==> src/rtl/alu_result_stage.sv <==
// alu_result_stage: registered result/flag capture behind the 4-bit ALU,
// buffered in a small FIFO and handed out over valid/ready.
module alu_result_stage #(
    parameter int unsigned WIDTH = 4,
    parameter int unsigned DEPTH = 2
) (
    input  logic                         clk,
    input  logic                         rst_n,
    input  logic                         in_valid,
    output logic                         in_ready,
    input  logic [1:0]                   op,
    input  logic [WIDTH-1:0]             a,
    input  logic [WIDTH-1:0]             b,
    input  logic [WIDTH-1:0]             sum,
    input  logic                         carry,
    input  logic [2:0]                   cmp,
    input  logic [WIDTH-1:0]             and_res,
    output logic                         out_valid,
    input  logic                         out_ready,
    output logic [1:0]                   out_op,
    output logic [WIDTH-1:0]             out_result,
    output logic [3:0]                   out_flags,
    output logic [$clog2(DEPTH+1)-1:0]   level,
    output logic                         ovf_sticky,
    input  logic                         ovf_clr
);

    localparam int unsigned PTR_W = (DEPTH > 1) ? $clog2(DEPTH) : 1;
    localparam int unsigned LVL_W = $clog2(DEPTH + 1);
    localparam int unsigned MSB   = WIDTH - 1;

    localparam logic [1:0] OP_ADD = 2'b00;
    localparam logic [1:0] OP_SUB = 2'b01;
    localparam logic [1:0] OP_CMP = 2'b10;
    localparam logic [1:0] OP_AND = 2'b11;

    typedef struct packed {
        logic [1:0]       op;
        logic [WIDTH-1:0] result;
        logic [3:0]       flags;   // {V,N,C,Z}
    } entry_t;

    entry_t           mem [DEPTH];
    entry_t           in_entry;
    entry_t           head;
    logic [PTR_W-1:0] wr_ptr;
    logic [PTR_W-1:0] rd_ptr;
    logic [LVL_W-1:0] count;
    logic             push;
    logic             pop;
    logic             v_flag;
    logic             n_flag;
    logic             c_flag;
    logic             z_flag;
    logic [WIDTH-1:0] result;

    // Result select and flag derivation for the entry presented this cycle
    always_comb begin
        result = sum;
        v_flag = 1'b0;
        n_flag = 1'b0;
        c_flag = 1'b0;
        unique case (op)
            OP_ADD: begin
                result = sum;
                c_flag = carry;
                n_flag = sum[MSB];
                v_flag = (a[MSB] == b[MSB]) && (sum[MSB] != a[MSB]);
            end
            OP_SUB: begin
                result = sum;
                c_flag = carry;
                n_flag = sum[MSB];
                v_flag = (a[MSB] != b[MSB]) && (sum[MSB] != a[MSB]);
            end
            OP_CMP: begin
                result = WIDTH'(cmp);
            end
            OP_AND: begin
                result = and_res;
                n_flag = and_res[MSB];
            end
            default: begin
                result = sum;
            end
        endcase
        z_flag          = (result == '0);
        in_entry.op     = op;
        in_entry.result = result;
        in_entry.flags  = {v_flag, n_flag, c_flag, z_flag};
    end

    // Handshake decode; ready depends only on reset and stored level
    always_comb begin
        in_ready  = rst_n && (count < LVL_W'(DEPTH));
        out_valid = (count != '0);
        push      = in_valid && in_ready;
        pop       = out_valid && out_ready;
    end

    // Entry storage; contents are masked at the output so no reset is needed
    always_ff @(posedge clk) begin
        if (push) begin
            mem[wr_ptr] <= in_entry;
        end
    end

    // Pointers, occupancy and sticky overflow
    always_ff @(posedge clk or negedge rst_n) begin
        if (!rst_n) begin
            wr_ptr     <= '0;
            rd_ptr     <= '0;
            count      <= '0;
            ovf_sticky <= 1'b0;
        end else begin
            if (push) begin
                wr_ptr <= wr_ptr + PTR_W'(1);
            end
            if (pop) begin
                rd_ptr <= rd_ptr + PTR_W'(1);
            end
            unique case ({push, pop})
                2'b10:   count <= count + LVL_W'(1);
                2'b01:   count <= count - LVL_W'(1);
                default: count <= count;
            endcase
            // a V=1 push on the same edge as a clear keeps the indicator set
            if (push && in_entry.flags[3]) begin
                ovf_sticky <= 1'b1;
            end else if (ovf_clr) begin
                ovf_sticky <= 1'b0;
            end
        end
    end

    // Head entry presentation, zeroed whenever nothing is held
    always_comb begin
        head       = mem[rd_ptr];
        out_op     = 2'b00;
        out_result = '0;
        out_flags  = 4'b0000;
        if (out_valid) begin
            out_op     = head.op;
            out_result = head.result;
            out_flags  = head.flags;
        end
        level = count;
    end

endmodule

==> config.mk <==
export PLATFORM = ihp-sg13g2
export DESIGN_NAME = alu_result_stage
export DESIGN_NICKNAME = d
export VERILOG_FILES = /design/src/rtl/alu_result_stage.sv
export SDC_FILE = /design/constraint.sdc
export NUM_CORES = 1
export LEC_CHECK = 0
export BUFFER_PORTS_ARGS = -buffer_cell sg13g2_buf_2
export CAP_MARGIN = 15
export CORE_ASPECT_RATIO = 1.25
export CORE_UTILIZATION = 45
export CTS_CLUSTER_SIZE = 6
export DETAILED_ROUTE_END_ITERATION = 16
export PLACE_DENSITY = 0.72
export RECOVER_POWER = 100
export SLEW_MARGIN = 10
export SYNTH_ARGS = -nofsm -noshare
export SYNTH_HDL_FRONTEND = slang
export SYNTH_SLANG_ARGS = --single-unit
export TNS_END_PERCENT = 50
==> constraint.sdc <==
create_clock -name clk -period 1.7 [get_ports clk]
set_clock_uncertainty 0.2 [all_clocks]
set_input_delay 0.085 -clock clk [delete_from_list [all_inputs] [get_ports clk]]
set_output_delay 0.085 -clock clk [all_outputs]
set_load 0.005 [all_outputs]
Word level (Yosys, flattened, before mapping)

Memories as Yosys holds them, arrays and structs flattened.
Index checks and enable logic that the tools add are counted.

Flip-flop bits (word level): 5
Bits in writable memories: 20
Input port bits: 27
Output and inout port bits: 15
Word-level logic and storage cells: 42
Memories: 1

Memories:

| memory | depth | bits a word | rd ports | clocked after Yosys merged registers in | wr ports | RTL line | text |
|---|---|---|---|---|---|---|---|
| mem    | 2     | 10          | 1        | 0                                       | 1        | 43       | `entry_t mem [DEPTH];` |

$add $sub $neg: 4
Order comparisons: 1
Equal/unequal tests: 8
Mux-type cells: 12
Reduce and logical (&&, ||, !) cells: 12

Operator list:

| cell                                                                | count |
|---|---|
| 4-bit case mux with 3 select lines                                  | 1 |
| 4-bit 2-to-1 mux                                                    | 2 |
| 2-bit == test (second input constant)                               | 3 |
| 1-bit logical AND                                                   | 6 |
| 2-bit nonzero test                                                  | 3 |
| 1-bit 2-to-1 mux                                                    | 5 |
| 2-bit by 1-bit == test with 1-bit output (second input constant)    | 2 |
| 4-bit zero test                                                     | 1 |
| 1-bit case mux with 2 select lines                                  | 2 |
| 2-bit case mux with 2 select lines                                  | 1 |
| 1-bit adder (second input constant)                                 | 2 |
| 2-bit by 1-bit adder with 2-bit output (second input constant)      | 1 |
| 2-bit zero test                                                     | 1 |
| 2-bit < comparator (second input constant)                          | 1 |
| 2-bit 2-to-1 mux                                                    | 1 |
| 1-bit inequality test                                               | 2 |
| 2-bit OR reduction                                                  | 1 |
| 2-bit by 1-bit subtractor with 2-bit output (second input constant) | 1 |
| 1-bit == test                                                       | 1 |

Logic depth before layout (Yosys ltp)

Depth after elaboration: 5
Mapped depth: 5

Worst setup path after synthesis

No wires, ideal clock.

Path kind: register to register
From: register count[1], in the netlist level[1]
To: memory mem[0][4] (netlist name)
Setup time: 123 ps
Arrival: 798 ps
Required time: 1377 ps
Slack: 579 ps
Cell stages (with the launch flop): 6
Cell sequence: dfrbpq_1 -> nor2b_1 -> nand2_1 -> nor2_1 -> buf_4 -> mux2_2

Cells in the longest elaborated chain, start to end: 5

Ends and longest elaborated chain:

| element                                | RTL line | text |
|---|---|---|
| from (decl)                            | 48       | `logic [LVL_W-1:0] count;` |
| from (signal assigned)                 | 123      | `2'b10: count <= count + LVL_W'(1);` |
| from (signal assigned)                 | 124      | `2'b01: count <= count - LVL_W'(1);` |
| from (signal assigned)                 | 125      | `default: count <= count;` |
| 2-bit < comparator                     | 95       | `in_ready = rst_n && (count < LVL_W'(DEPTH));` |
| 1-bit logical AND                      | 95       |  |
| via in_ready                           | 10       | `output logic in_ready,` |
| 1-bit logical AND                      | 97       | `push = in_valid && in_ready;` |
| 1-bit 2-to-1 mux                       | 103      | `if (push) begin` |
| 1-bit 2-to-1 mux (implied by the code) | 104      | `mem[wr_ptr] <= in_entry;` |
| to (decl)                              | 43       |  |

The timed path passes the listed nets, and every way through them passes these cells.

Worst setup path after layout

From: input port op[0]
To: register ovf_sticky

Cells in the longest elaborated chain, start to end: 4
Elaborated cells between the ends (all ways): 6
Classes of those cells: eq/ne: 1; mux: 2; reduce/logical: 3

Ends and longest elaborated chain:

| element                                                                     | RTL line | text |
|---|---|---|
| from (decl)                                                                 | 11       | `input logic [1:0] op,` |
| 2-bit by 1-bit == test with 1-bit output or 2-bit zero test (tied branches) | 63       | `unique case (op)` |
| 1-bit case mux with 2 select lines *                                        | 63       |  |
| 1-bit logical AND *                                                         | 128      | `if (push && in_entry.flags[3]) begin` |
| 1-bit 2-to-1 mux or 2-bit nonzero test (tied branches)                      | -        |  |
| to (signal assigned)                                                        | 114      | `ovf_sticky <= 1'b0;` |
| to (signal assigned)                                                        | 129      | `ovf_sticky <= 1'b1;` |
| to (signal assigned)                                                        | 131      | `ovf_sticky <= 1'b0;` |
| to (decl)                                                                   | 24       | `output logic ovf_sticky,` |

Mark *: on every way between the ends. The rest lies on a longest branch, timed or not.
A chain may end at the register's enable or synchronous reset.

==> impl_metrics.ini <==
[run_status]
status = complete, no violations

[timing]
fmax_mhz = 626.4
max_slew.worst_pin.slew_ps = 238.7
slew_headroom = 0.9048
rsz0062_at_grt = false
tns_ps = 0
fanout_violations = 0
post-route-period-util = 0.9390
whs_ps = 8.848
setup_viol = 0
fin_crit_ps = 1596
drv_slew = 0
hold_viol_final = 0

[power]
pwr-share-comb = 0.286
clockPowerShare = 0.115
p_per_area_nw_per_um2 = 692.5
p_leak_uw = 0.1311
pwr-share-seq = 0.599
intPower_uw = 1493
switching_share = 0.2288
vdd_drop_max_v = 0.004605
p_sw_uw = 443.1

[placement]
place_hpwl_um = 3220
place_congestion = 0.5165
io_buffer_count = 35

[floorplan]
tap_cells = 0
rows = 20
pin_count = 42
initial_utilization = 0.4696
core_um2 = 4717
die_y_um = 113.4
fp.dieArea_um2 = 11090
dieWidth_um = 97.76

[clock_tree]
cts_tree = done
h-tree-depth = 2
path_clk_slew_ps = 40
cts_sinks = 23
numCtsBuffers = 5
cts_buffer_depth = 2
hold_buffers = 8
ctsResizeCount = 0
clock_latency_ps = 190
cts_root_buffer = buf_4
postCtsSetupBuffers = 0

[hold_path]
hold_path_startpoint = sum[1]
min_to = mem[0][5]
whs_path_depth = 3
hold_path_class = in -> reg

[finish]
drive_above_1_share = 0.2011
area_delta_synth_final_pct = 26.21
final_core_util = 0.5927
diodes = 0
fin_nets = 207
fillerInstances = 273

[yosys]
synth_xor_area_frac = 0.01966
netlist_top_cells_count = dfrbpq_1, mux2_1, nand2_1, nand2b_1, a21oi_1
yosysWarnings = 1
syn_area_um2 = 2215
synth.avg_cell_area_um2 = 19.43
muxShareOfSynthArea = 0.2113
yosysMostFrequentCell = dfrbpq_1
synth_comb_area_leader = multiplexers
ys_top_cells_by_area = dfrbpq_1, mux2_1, mux2_2
synth_top_area_share = 0.5086
synth.yosys.seq_area_share = 0.5086
yosys_register_bits = 23
synth_top_flop_cell = dfrbpq_1
synth_cells = 114
synth.largest_area_cell = dfrbpq_1
synth_cell_types = 20
synth_compound_area_frac = 0.06306
yosys.area_share.simple = 0.1458

[detailed_routing]
drt-initial-drc-count = 68
drc = 0
routed_wirelength_um = 4016
via_per_inst = 4.950
drtPass1Iterations = 2
wl_metal2_um = 2475
route.metal4.wl_um = 17
routedWlPerCell_um = 22.44
antenna_left = 0
dr_wl_metal3_um = 1523
vias = 886

[critical_path]
criticalPathCategory = in -> reg
regToRegEndpoint = mem[0][4]
worst_ep_arrival_time_ps = 1470
reg2reg_slack_ps = 370
worstSetupEndpointType = register
r2r_start = level[1]
required_ps = 1570
crit_fanout = 7
cp-start-kind = input pin
rr_worst_depth = 5

[flow_run]
maxCapViolCount = 0

[grt]
grt_pass1_vias = 985
grt_max_degree = 9
grt_pass1_wl_um = 6436
grt-ovfl-total = 0
grt_usage = 0.05496
antenna_found_initial = 0
-- how the worst max path moves through the flow --
stage | cells past startpoint | startpoint | slack [ps] | to
5_1_grt | 7 | op[0] | 60 | ovf_sticky
2_1_floorplan | 5 | level[1] | 580 | mem[0][4]
3_3_place_gp | 6 | rst_n | 320 | mem[1][3]
6_report | 7 | op[0] | 100 | ovf_sticky
3_5_place_dp | 6 | rst_n | 310 | mem[1][5]
4_1_cts | 7 | op[0] | 100 | ovf_sticky
-- state kept, by name (all words and copies together) (netlist names) --
register    flops
wr_ptr          1
mem            18
rd_ptr          1
level           2
ovf_sticky      1
-- area by class of cell --
cell class	count	area [um^2]	area share
clock buffer	5	72.58	0.02596
inverter	2	10.89	0.003894
multi-input combinational	80	974.3	0.3485
clock inverter	1	5.443	0.001947
timing repair buffer	50	475.4	0.1700
tie	18	130.6	0.04672
sequential	23	1127	0.4030
-- layer usage --
layer,track usage,vias to the layer above,share of wire
Metal1,-,512,-
Metal2,0.1507,370,0.62
Metal3,0.07878,4,0.38
Metal4,0,0,0.0042
Metal5,0,-,0
-- power groups by stage --
stage | Clock [uW] | Combinational [uW] | Sequential (uW)
5_1_grt | 252 | 624 | 1180
2_1_floorplan | 0 | 391 | 1130
3_5_place_dp | 0 | 584 | 1170
6_report | 222 | 554 | 1160
3_3_place_gp | 0 | 568 | 1160
4_1_cts | 230 | 600 | 1160
-- kinds of logic after synthesis --
group           Yosys count
mux                      25
xor+xnor                  3
other cells               1
flops                    23
buf+inv                  10
simple gates             37
compound gates           15
-- worst max-delay path: stages --
cell and delay (ps):
dlygate4sd3_1 350, buf_2 140, xnor2_1 130, mux2_1 180, nor2_1 110, a21o_1 130
dlygate4sd3_1 360
-- through the flow --
| stage | cell area, um^2 | std cells | worst slack [ps] | power [uW] |
|---|---|---|---|---|
| 4_1_cts | 2820 | 179 | 98.82 | 1992 |
| 3_3_place_gp | 2611 | 165 | 316.7 | 1727 |
| 3_5_place_dp | 2611 | 165 | 306.2 | 1755 |
| 5_1_grt | 2796 | 179 | 58.07 | 2060 |
| 6_report | 2796 | 179 | 103.6 | 1936 |
| 2_1_floorplan | 2339 | 131 | 578.6 | 1524 |
-- cell usage in the layout, fill, tap and decap left out --
| master | Yosys | final |
|---|---|---|
| a21o_1 | 1 | 1 |
| a21oi_1 | 11 | 11 |
| and2_1 | 2 | 2 |
| and3_1 | 1 | 1 |
| buf_1 | 4 | 20 |
| buf_2 | 0 | 22 |
| buf_4 | 3 | 5 |
| dfrbpq_1 | 23 | 23 |
| dlygate4sd3_1 | 0 | 8 |
| inv_1 | 2 | 3 |
| mux2_1 | 17 | 17 |
| mux2_2 | 8 | 8 |
| nand2_1 | 13 | 13 |
| nand2b_1 | 12 | 12 |
| nand3_1 | 1 | 1 |
| nor2_1 | 3 | 3 |
| nor2b_1 | 4 | 4 |
| nor4_2 | 1 | 1 |
| o21ai_1 | 3 | 3 |
| tiehi | 1 | 18 |
| xnor2_1 | 3 | 3 |
Power figures use the tool's default switching activity.
